**src/rtl/mul_scheduler.sv**
```systemverilog
// mul_scheduler: two-requester round-robin front end for a single iterative
// signed shift-add multiplier. Magnitudes are multiplied unsigned over WIDTH
// RUN cycles, then the sign is applied in FIX.
//
// state | meaning
// IDLE  | sample requests, arbitrate, capture winner's operands
// RUN   | one shift-add iteration per cycle, WIDTH iterations
// FIX   | apply sign, publish result, pulse owner's done
module mul_scheduler #(
  parameter int WIDTH = 16
) (
  input  logic                 Clock,
  input  logic                 Reset,
  input  logic                 iReq0,
  input  logic [WIDTH-1:0]     iA0,
  input  logic [WIDTH-1:0]     iB0,
  input  logic                 iReq1,
  input  logic [WIDTH-1:0]     iA1,
  input  logic [WIDTH-1:0]     iB1,
  output logic                 oGnt0,
  output logic                 oGnt1,
  output logic                 oDone0,
  output logic                 oDone1,
  output logic [2*WIDTH-1:0]   oResult,
  output logic [WIDTH-1:0]     oRL,
  output logic [WIDTH-1:0]     oRH,
  output logic                 oBusy
);

  localparam int CW = $clog2(WIDTH + 1);

  typedef enum logic [1:0] {IDLE = 2'd0, RUN = 2'd1, FIX = 2'd2} state_t;

  state_t           state, state_nxt;
  logic             last1;      // 1: requester 1 was granted most recently
  logic             take0, take1;
  logic [WIDTH-1:0] a_mag, mult, acc;
  logic             sign, owner;
  logic [CW-1:0]    cnt;
  logic [WIDTH:0]   sum;
  logic [2*WIDTH-1:0] prod;
  logic [WIDTH-1:0] sel_a, sel_b;
  logic             gnt0_nxt, gnt1_nxt, done0_nxt, done1_nxt;

  function automatic logic [WIDTH-1:0] mag(input logic [WIDTH-1:0] v);
    // The most negative value maps onto itself, which read unsigned is 2^(WIDTH-1).
    return v[WIDTH-1] ? (~v + WIDTH'(1)) : v;
  endfunction

  // When both request, the one not granted last wins.
  assign take0 = (state == IDLE) && iReq0 && (!iReq1 || last1);
  assign take1 = (state == IDLE) && iReq1 && !take0;
  assign sel_a = take1 ? iA1 : iA0;
  assign sel_b = take1 ? iB1 : iB0;

  // Partial-product add keeps the carry so the shift below loses nothing.
  assign sum  = {1'b0, acc} + (mult[0] ? {1'b0, a_mag} : {(WIDTH+1){1'b0}});
  assign prod = {acc, mult};

  assign oRL   = oResult[WIDTH-1:0];
  assign oRH   = oResult[2*WIDTH-1:WIDTH];
  assign oBusy = (state != IDLE);

  // State register.
  always_ff @(posedge Clock or posedge Reset) begin
    if (Reset) state <= IDLE;
    else       state <= state_nxt;
  end

  // Next-state logic; RUN leaves on the edge where the counter hits zero.
  always_comb begin
    state_nxt = state;
    case (state)
      IDLE:    if (take0 || take1) state_nxt = RUN;
      RUN:     if (cnt == CW'(1))  state_nxt = FIX;
      FIX:     state_nxt = IDLE;
      default: state_nxt = IDLE;
    endcase
  end

  // Output decode feeding the registered pulse outputs.
  always_comb begin
    gnt0_nxt  = take0;
    gnt1_nxt  = take1;
    done0_nxt = (state == FIX) && !owner;
    done1_nxt = (state == FIX) && owner;
  end

  // Registered handshake pulses and the published product.
  always_ff @(posedge Clock or posedge Reset) begin
    if (Reset) begin
      oGnt0   <= 1'b0;
      oGnt1   <= 1'b0;
      oDone0  <= 1'b0;
      oDone1  <= 1'b0;
      oResult <= '0;
    end else begin
      oGnt0  <= gnt0_nxt;
      oGnt1  <= gnt1_nxt;
      oDone0 <= done0_nxt;
      oDone1 <= done1_nxt;
      if (state == FIX) oResult <= sign ? -prod : prod;
    end
  end

  // Operand capture, shift-add iterations and the round-robin pointer.
  always_ff @(posedge Clock or posedge Reset) begin
    if (Reset) begin
      a_mag <= '0;
      mult  <= '0;
      acc   <= '0;
      sign  <= 1'b0;
      owner <= 1'b0;
      cnt   <= '0;
      last1 <= 1'b1;
    end else begin
      if (take0 || take1) begin
        a_mag <= mag(sel_a);
        mult  <= mag(sel_b);
        acc   <= '0;
        sign  <= sel_a[WIDTH-1] ^ sel_b[WIDTH-1];
        owner <= take1;
        cnt   <= CW'(WIDTH);
        last1 <= take1;
      end else if (state == RUN) begin
        acc  <= sum[WIDTH:1];
        mult <= {sum[0], mult[WIDTH-1:1]};
        cnt  <= cnt - CW'(1);
      end
    end
  end

endmodule

```
**config.mk**
```make
export PLATFORM = asap7
export DESIGN_NAME = mul_scheduler
export DESIGN_NICKNAME = d
export VERILOG_FILES = /design/src/rtl/mul_scheduler.sv
export SDC_FILE = /design/constraint.sdc
export NUM_CORES = 1
export LEC_CHECK = 0
export ABC_AREA = 1
export BUFFER_PORTS_ARGS = -buffer_cell BUFx3_ASAP7_75t_R
export CORE_UTILIZATION = 59
export CORNER = BC
export DETAILED_ROUTE_END_ITERATION = 10
export GPL_TIMING_DRIVEN = 1
export MAX_ROUTING_LAYER = M5
export PLACE_DENSITY = 0.91
export SLEW_MARGIN = 5
export SYNTH_ARGS = -nofsm -noshare
export SYNTH_HDL_FRONTEND = slang
export SYNTH_SLANG_ARGS = --single-unit
export TNS_END_PERCENT = 30
```
**constraint.sdc**
```tcl
# times in ps, capacitances in fF
create_clock -name Clock -period 330 [get_ports Clock]
set_clock_uncertainty 20 [all_clocks]
set_input_delay 16.5 -clock Clock [delete_from_list [all_inputs] [get_ports Clock]]
set_output_delay 16.5 -clock Clock [all_outputs]
set_load 0.5 [all_outputs]
```
==> results of run 1 <==
-- repair_timing --
| action | CTS | global route |
|---|---|---|
| endpoints found under the hold margin | 73 | 0 |
| hold buffers | 88 | 0 |
| endpoints found under the setup margin | 0 | 1 |
| setup buffers | 0 | 2 |
-- stage by stage --
step / utilization / area [um2]
2_1_floorplan: - / 127
3_3_place_gp: 0.675 / 139
3_5_place_dp: 0.675 / 139
4_1_cts: 0.714 / 147
5_1_grt: 0.715 / 147
6_report: 0.715 / 147
-- registers in the layout, summed over array words and instances, names as in the netlist, 2 cells and up --
name / flops
oResult: 32
state: 2
acc: 16
a_mag: 16
mult: 16
cnt: 5
-- Yosys cell counts --
cell,n
AO21x2,1
OR4x1,11
OA21x2,29
FAx1,1
AO22x1,4
BUFx3,8
OR3x1,5
AO32x1,4
NAND3x1,12
BUFx4f,1
XOR2x2,47
AO221x1,1
BUFx2,57
AOI22x1,2
DFFASRHQNx1,94
INVx1,152
INVx4,1
BUFx6f,6
NOR3x1,3
NOR2x1,120
NAND2x2,6
NAND2x1,158
AND4x1,7
OR2x2,3
AO21x1,91
OAI22x1,8
OR5x1,2
NAND3x2,2
XNOR2x2,10
AND3x1,21
AND2x2,49
INVx2,3
OAI21x1,87
TIEHIx1,1
XOR2x1,2
AOI21x1,31
NOR2x2,3
-- how the worst max path moves through the flow --
stage | end | depth (start not counted)
after floorplan | last1 | 1
after global placement | a_mag[7] | 11
after detailed placement | mult[8] | 8
after CTS | a_mag[14] | 15
after global routing | a_mag[14] | 16
final | mult[14] | 16
-- routing by layer --
layer / GRT usage / vias up / part of all wire
M1: - / 3734 / -
M2: 0.270 / 5027 / 0.36
M3: 0.247 / 610 / 0.51
M4: 0.0232 / 55 / 0.11
M5: 0.0236 / 0 / 0.020
M6: - / 0 / 0
M7: - / - / 0
-- layout make-up --
class	instances	area [um2]
multi-input combinational	720	74.6
fill	1007	58.7
sequential	94	35.6
timing repair buffer	251	21.0
inverter	156	6.93
tie	94	4.11
tap	106	3.09
clock buffer	10	1.09
clock inverter	5	0.408
-- critical path: stages, from the launching register on --
cell	delay, ps
DFFASRHQNx1	54
BUFx3	21
NAND3x2	10
NOR2x1	19
BUFx6f	23
NAND2x1	20
AND2x2	23
NAND2x1	12
NOR2x1	14
NAND2x1	11
INVx1	9
NAND2x1	7
AOI21x1	8
BUFx2	14
NOR2x1	6
BUFx2	15
OAI21x1	8
-- cells by family (layout without fill, tap and decap cells) --
group / count (synthesis) / count (layout) / synth area share
compound gates: 258 / 258 / 0.223
xor+xnor: 59 / 59 / 0.0772
fa+ha+maj: 1 / 1 / 0.00166
simple gates: 402 / 402 / 0.305
other cells: 1 / 94 / 0.000356
buf+inv: 228 / 422 / 0.104
flops: 94 / 94 / 0.290
-- power by group --
part	internal, W	switching, W
registers	0.000672	0.000202
logic	0.00121	0.00123
clock network	0.0000883	0.000149
total	0.00197	0.00158
==> impl_metrics.tcl, run 1 <==
set metrics [dict create \
    status "complete, no violations" \
    grtUsageTotal 0.151 \
    path_class "flip-flop to flip-flop" \
    reg2reg_depth 16 \
    dieArea_um2 270 \
    vdd_ir_drop_max_v 0.00855 \
    ys_seq_area_frac 0.290 \
    m2_length_um 898 \
    nNetsFinal 1395 \
    yosys.area.top_type_share 0.290 \
    clock-sinks 94 \
    crit_required_ps 348 \
    cts.path.max_buffers 2 \
    slew_headroom 0.606 \
    rsz0062_at_grt "no" \
    viasPerCell 6.56 \
    num_vias 9426 \
    synth_area_um2 123 \
    grt_first_pass_wirelength_um 4140 \
    core-area_um2 206 \
    chipHeight_um 16.4 \
    place_ws_ps 28.3 \
    ant_nets 0 \
    setup_tns_ps 0 \
    endpoint_kind "flip-flop" \
    cts_resized 0 \
    hold_viol_final 0 \
    crit_fanout 21 \
    drv_cap 0 \
    drc_errors 0 \
    period_share 0.971 \
    clk_latency_ps 50 \
    die_x_um 16.4 \
    ys_top_cells_by_area "DFFASRHQNx1, NAND2x1, NOR2x1" \
    r2r_setup_slack_ps 10 \
    hpwl_um 1880 \
    wire_per_inst_um 1.76 \
    avgSynthCellArea_um2 0.118 \
    grt_pass1_vias 8844 \
    wl_m4_um 281 \
    start_util 0.599 \
    clk_pin_slew_ps 22 \
    yosysTopAreaCell "DFFASRHQNx1" \
    clock.fmax_ghz 3.12 \
    p_leak_nw 83.1 \
    min_path_type "primary input to flip-flop" \
    r2r_end "mult[14]" \
    synthDistinctLibCells 37 \
    placed_cells 1331 \
    m3WireLength_um 1290 \
    root_buffer "BUFx4" \
    worstSetupStartpoint "state[1]" \
    min_period_ps 320 \
    dr.first_iter.drc_count 181 \
    finalWeightedCongestion 0.624 \
    setup.worst_path.start_class "flip-flop" \
    dr.pass1.iters 4 \
    holdWs_ps 1.65 \
    grt.overflow.total 0 \
    hold_path_depth 7 \
    cts_tree "done" \
    setup_viol 0 \
    r2r_start "state[1]" \
    synthCells 1043 \
    rows 53 \
    antenna_cells 0 \
    p_total_w 0.00354 \
    wirelength_um 2520 \
    syn2layout_area_growth_pct 19.4 \
    hold_start "iA0[12]" \
    cp.arrival_ps 338 \
    cts_inserted_buffers 9 \
    p_per_area_nw_per_um2 24100 \
    tightest_slew_ps 126 \
    io_buffers 136 \
    final_cell_mix "NAND2x1, BUFx3, INVx1, NOR2x1" \
    fin_cells 1436 \
    io_pins 137 \
    hold_end "a_mag[12]" \
    ys_warn_count 1 \
    setup_slack_ps 9.56 \
    synth-seq-cells 94 \
    grt_max_degree 34 \
    final_max_slew_viol_count 0 \
    drive_gt1_frac 0.317 \
    htreeDepth 3 \
]
No activity file was read; power rests on OpenSTA's default activity.
==> run 2: changes to the inputs <==
- SLEW_MARGIN: 5 -> 30
- clock period: 330 -> 350 ps (I/O delays scaled with it)
==> run 2 against run 1 <==
Core utilization fell by 0.29 points; largest power group unchanged; fmax shrank 1.9%; critical path type unchanged; wire length down 6.0%.
==> impl_metrics.tcl, run 2 (synthesis gave the netlist of run 1 again) <==
set metrics [dict create \
    final_max_slew_viol_count 0 \
    status "complete, no violations" \
    clock-sinks 94 \
    start_util 0.599 \
    path_buf_inv 3 \
    fin_area_um2 146 \
    placed_cells 1325 \
    setup_tns_ps 0 \
    wirelength_um 2370 \
    seq_power_share 0.247 \
    drc_errors 0 \
    cp.arrival_ps 343 \
    hold_start "iB1[2]" \
    grt_max_degree 40 \
    r2r_end "a_mag[15]" \
    p_switching_w 0.00148 \
    reg2reg_depth 10 \
    clk_pin_slew_ps 22 \
    core-area_um2 206 \
    crit_fanout 24 \
    hold_path_depth 6 \
    hpwl_um 1870 \
    cts_tree "done" \
    cts_resized 0 \
    dpl_cell_area_um2 138 \
    nNetsFinal 1385 \
    crit_required_ps 367 \
    nFillCells 944 \
    finalWeightedCongestion 0.607 \
    power_frac_comb 0.680 \
    io_pins 137 \
    tightest_slew_ps 124 \
    r2r_setup_slack_ps 23 \
    endpoint_kind "flip-flop" \
    hold_end "mult[2]" \
    rows 53 \
    min_path_type "primary input to flip-flop" \
    num_vias 9211 \
    path_cells "NAND2x2 -> NOR2x2 -> BUFx3 -> NOR2x1 -> INVx1 -> AND2x2 -> NAND2x1 -> OR4x1 -> BUFx2 -> OAI21x1" \
    dieArea_um2 270 \
    slew_headroom 0.613 \
    period_share 0.933 \
    cts_inserted_buffers 9 \
    io_buffers 136 \
    drive_gt1_frac 0.313 \
    r2r_start "state[0]" \
    drv_cap 0 \
    syn2layout_area_growth_pct 18.9 \
    largest_reg_flops 32 \
    htreeDepth 3 \
    max_flop_register "oResult" \
    setup.worst_path.start_class "flip-flop" \
    min_period_ps 327 \
    viasPerCell 6.45 \
    path_class "flip-flop to flip-flop" \
    dr.pass1.iters 4 \
    final_cell_mix "NAND2x1, INVx1, BUFx3, NOR2x1" \
    power_frac_clock 0.073 \
    switching_share 0.442 \
    max_stage_delay_ps 61 \
    critical-path-top-delay-family "simple AND/OR/NAND/NOR gates" \
    fin_cells 1427 \
    antenna_cells 0 \
    rsz0062_at_grt "no" \
    cts-hold-fix-buffers 86 \
    slowest_stage "DFFASRHQNx1" \
    grtUsageTotal 0.142 \
    setup_viol 0 \
    ant_nets 0 \
    postCtsSetupBuffers 0 \
    grt_pass1_vias 8656 \
    wire_per_inst_um 1.66 \
    cts.path.max_buffers 2 \
    chipHeight_um 16.4 \
    grt.overflow.total 0 \
    intPower_w 0.00186 \
    clk_latency_ps 50 \
    die_x_um 16.4 \
    vdd_ir_drop_max_v 0.00827 \
    clock.fmax_ghz 3.06 \
    dr.first_iter.drc_count 239 \
    p_per_area_nw_per_um2 22800 \
    final_common_cell "NAND2x1" \
    grt_first_pass_wirelength_um 3940 \
    p_leak_nw 82.4 \
    hold_viol_final 0 \
    postLayoutCoreUtil 0.712 \
    root_buffer "BUFx4" \
]
==> run 2: final cells by class <==
type,count,area (um2),share of cell area
flip-flops and latches,94,35.6,0.244
clock inverters,4,0.350,0.00239
clock buffers,12,1.40,0.00957
well taps,106,3.09,0.0211
tie cells,94,4.11,0.0281
multi-input cells,720,74.6,0.510
inverters,156,6.93,0.0473
repair buffers,241,20.1,0.138
==> run 2: power groups by stage <==
stage          Sequential, W  Combinational (W)  Clock, W
4_1_cts             0.000824            0.00226  0.000245
2_1_floorplan       0.000796            0.00195         0
3_5_place_dp        0.000836            0.00220         0
5_1_grt             0.000837            0.00237  0.000254
3_3_place_gp        0.000830            0.00218         0
6_report            0.000825            0.00227  0.000244
==> run 2: layer usage <==
metal / share of wire / up-vias / GRT usage / routed length, um
M7: 0 / - / - / 0
M6: 0 / 0 / - / 0
M5: 0.021 / 0 / 0.0227 / 51
M4: 0.12 / 58 / 0.0260 / 286
M3: 0.50 / 589 / 0.224 / 1180
M2: 0.36 / 4846 / 0.260 / 855
M1: - / 3718 / - / -
==> run 2: worst min-delay path, delay by kind of cell <==
family	cells	cell delay, ps
simple gates	3	28
xor+xnor	1	20
buf+inv	1	11
compound gates	1	7
==> run 2: worst max-delay path by stage <==
| stage | startpoint | endpoint | slack [ps] | depth (start not counted) |
|---|---|---|---|---|
| after floorplan | Reset | last1 | 66 | 1 |
| after global placement | state[0] | a_mag[15] | 43 | 9 |
| after detailed placement | state[0] | a_mag[15] | 38 | 9 |
| after CTS | state[0] | a_mag[15] | 23 | 10 |
| after global routing | state[0] | a_mag[15] | 13 | 10 |
| final | state[0] | a_mag[15] | 23 | 10 |
==> run 2: through the flow <==
step | worst slack, ps | hold slack [ps] | power [W]
after floorplan | 66.5 | 13.5 | 0.00275
after global placement | 42.8 | 18.3 | 0.00301
after detailed placement | 37.8 | 18.5 | 0.00304
after CTS | 22.9 | 0.742 | 0.00333
after global routing | 13.0 | 2.04 | 0.00346
final | 23.4 | 1.31 | 0.00334
==> run 3: changes to the inputs <==
- CORE_UTILIZATION: 59 -> 60
- CTS_BUF_LIST: default -> BUFx8_ASAP7_75t_R
- PLACE_DENSITY: 0.91 -> 0.92
==> run 3 against run 2 <==
Clock-buffer cell count shrank 3; sequential share of layout area increased by 0.52 points; register-to-register slack worse by 16 ps; core utilization is 0.39 points higher; first-iteration DRC count is 24% lower; global-route usage fell by 0.084 points; power is 0.60% higher; sequential cell count unchanged; wire length fell by 2.4%; largest cell class unchanged; largest power group unchanged.
==> impl_metrics.tcl, run 3 (synthesis gave the netlist of run 1 again) <==
set metrics [dict create \
    nNetsFinal 1332 \
    finalWeightedCongestion 0.612 \
    power_frac_comb 0.667 \
    power_frac_clock 0.086 \
    crit_fanout 26 \
    clock.fmax_ghz 2.92 \
    dr.pass1.iters 4 \
    largest_reg_flops 32 \
    clock-sinks 94 \
    min_period_ps 343 \
    dr.first_iter.drc_count 181 \
    switching_share 0.445 \
    setup_slack_ps 6.97 \
    wl_m4_um 261 \
    drc_errors 0 \
    setup.worst_path.start_class "flip-flop" \
    place_ws_ps 23.4 \
    period_share 0.980 \
    p_switching_w 0.00149 \
    num_vias 8954 \
    setup_viol 0 \
    grt_first_pass_wirelength_um 3880 \
    p_leak_nw 80.5 \
    clk_pin_slew_ps 16 \
    io_pins 137 \
    cts.path.max_buffers 2 \
    intPower_w 0.00186 \
    r2r_setup_slack_ps 7 \
    cts_tree "done" \
    root_buffer "BUFx8" \
    slew_headroom 0.458 \
    rsz0062_at_grt "no" \
    dr.max_layer_used "M5" \
    final_cell_mix "NAND2x1, BUFx3, INVx1, NOR2x1" \
    ant_nets 0 \
    grt_max_degree 48 \
    grtUsageTotal 0.142 \
    m3WireLength_um 1130 \
    p_per_area_nw_per_um2 23400 \
    endpoint_kind "flip-flop" \
    wirelength_um 2320 \
    wire_per_inst_um 1.69 \
    status "complete, no violations" \
    drive_gt1_frac 0.284 \
    crit_required_ps 358 \
    regArea_um2 35.6 \
    die_x_um 16.3 \
    chipHeight_um 16.3 \
    max_flop_register "oResult" \
    grt_pass1_vias 8430 \
    path_class "flip-flop to flip-flop" \
    io_buffers 136 \
    antenna_cells 0 \
    dieArea_um2 266 \
    vdd_ir_drop_max_v 0.00688 \
    setup_tns_ps 0 \
    seq_power_share 0.247 \
    clk_latency_ps 43 \
    syn2layout_area_growth_pct 16.4 \
    hold_viol_final 0 \
    hpwl_um 1880 \
    final_max_slew_viol_count 0 \
    multi_input_area_um2 74.6 \
    fin_cells 1372 \
    cts_inserted_buffers 9 \
    tightest_slew_ps 173 \
    cp.arrival_ps 351 \
    m2_length_um 878 \
    rows 52 \
    nFillCells 980 \
    drv_cap 0 \
    start_util 0.615 \
    placed_cells 1325 \
    min_path_type "primary input to flip-flop" \
    htreeDepth 3 \
    grt.overflow.total 0 \
    viasPerCell 6.53 \
    final_common_cell "NAND2x1" \
    core-area_um2 200 \
]
[run 3: changes by cell type in the layout (fill, tap and decap cells not counted), sizes merged]
cell | previous run | this run
INV | 160 | 161
CKINVDC | 0 | 2
BUF | 253 | 197
[run 3: final timing paths]
path | start | endpoint | depth (start not counted)
worst max-delay path | last1 | mult[2] | 9
worst min-delay path | iA0[7] | a_mag[7] | 6
worst max register to register | last1 | mult[2] | 9
worst min register to register | oResult[24] | oResult[24] | 1
max in group asynchronous | Reset | oResult[5] | 5
min in group asynchronous | Reset | oResult[8] | 4
[run 3: power groups by stage]
| stage | clock network (W) | registers (W) | logic (W) |
|---|---|---|---|
| floorplan | 0 | 0.000796 | 0.00195 |
| global placement | 0 | 0.000830 | 0.00218 |
| detailed placement | 0 | 0.000835 | 0.00221 |
| CTS | 0.000289 | 0.000826 | 0.00223 |
| global route | 0.000301 | 0.000840 | 0.00233 |
| finish | 0.000289 | 0.000828 | 0.00224 |
[run 3: worst max-delay path, cell delays in order (launching register included)]
cell and delay [ps]:
DFFASRHQNx1 46, INVx1 12, OAI21x1 17, BUFx3 29, NOR2x1 32, NOR2x1 19
BUFx3 35, AND2x2 46, INVx2 32, OAI22x1 19
[run 3: repair_timing]
action                                 4_1_cts  5_1_grt
setup buffers                                0        0
hold buffers                                31        0
gates resized for setup                      0        0
endpoints found under the hold margin       60        0
[run 3: final cells by class]
cell class | count | area share
multi-input combinational | 720 | 0.521
sequential | 94 | 0.249
tie | 94 | 0.0287
tap | 104 | 0.0212
clock inverter | 7 | 0.00743
inverter | 156 | 0.0484
clock buffer | 9 | 0.0110
timing repair buffer | 188 | 0.113
[run 3: metrics by stage]
stage	area [um2]	hold WS (ps)	total power, W	utilization
floorplan	127	13.5	0.00275	-
global placement	138	18.2	0.00301	0.691
detailed placement	138	18.6	0.00305	0.691
CTS	143	0.355	0.00335	0.716
global route	143	1.30	0.00348	0.716
finish	143	0.720	0.00336	0.716
[run 3: metal layers]
layer | track usage | vias up
M5 | 0.0228 | 0
M1 | - | 3609
M3 | 0.220 | 512
M6 | - | 0
M7 | - | -
M4 | 0.0288 | 55
M2 | 0.259 | 4778
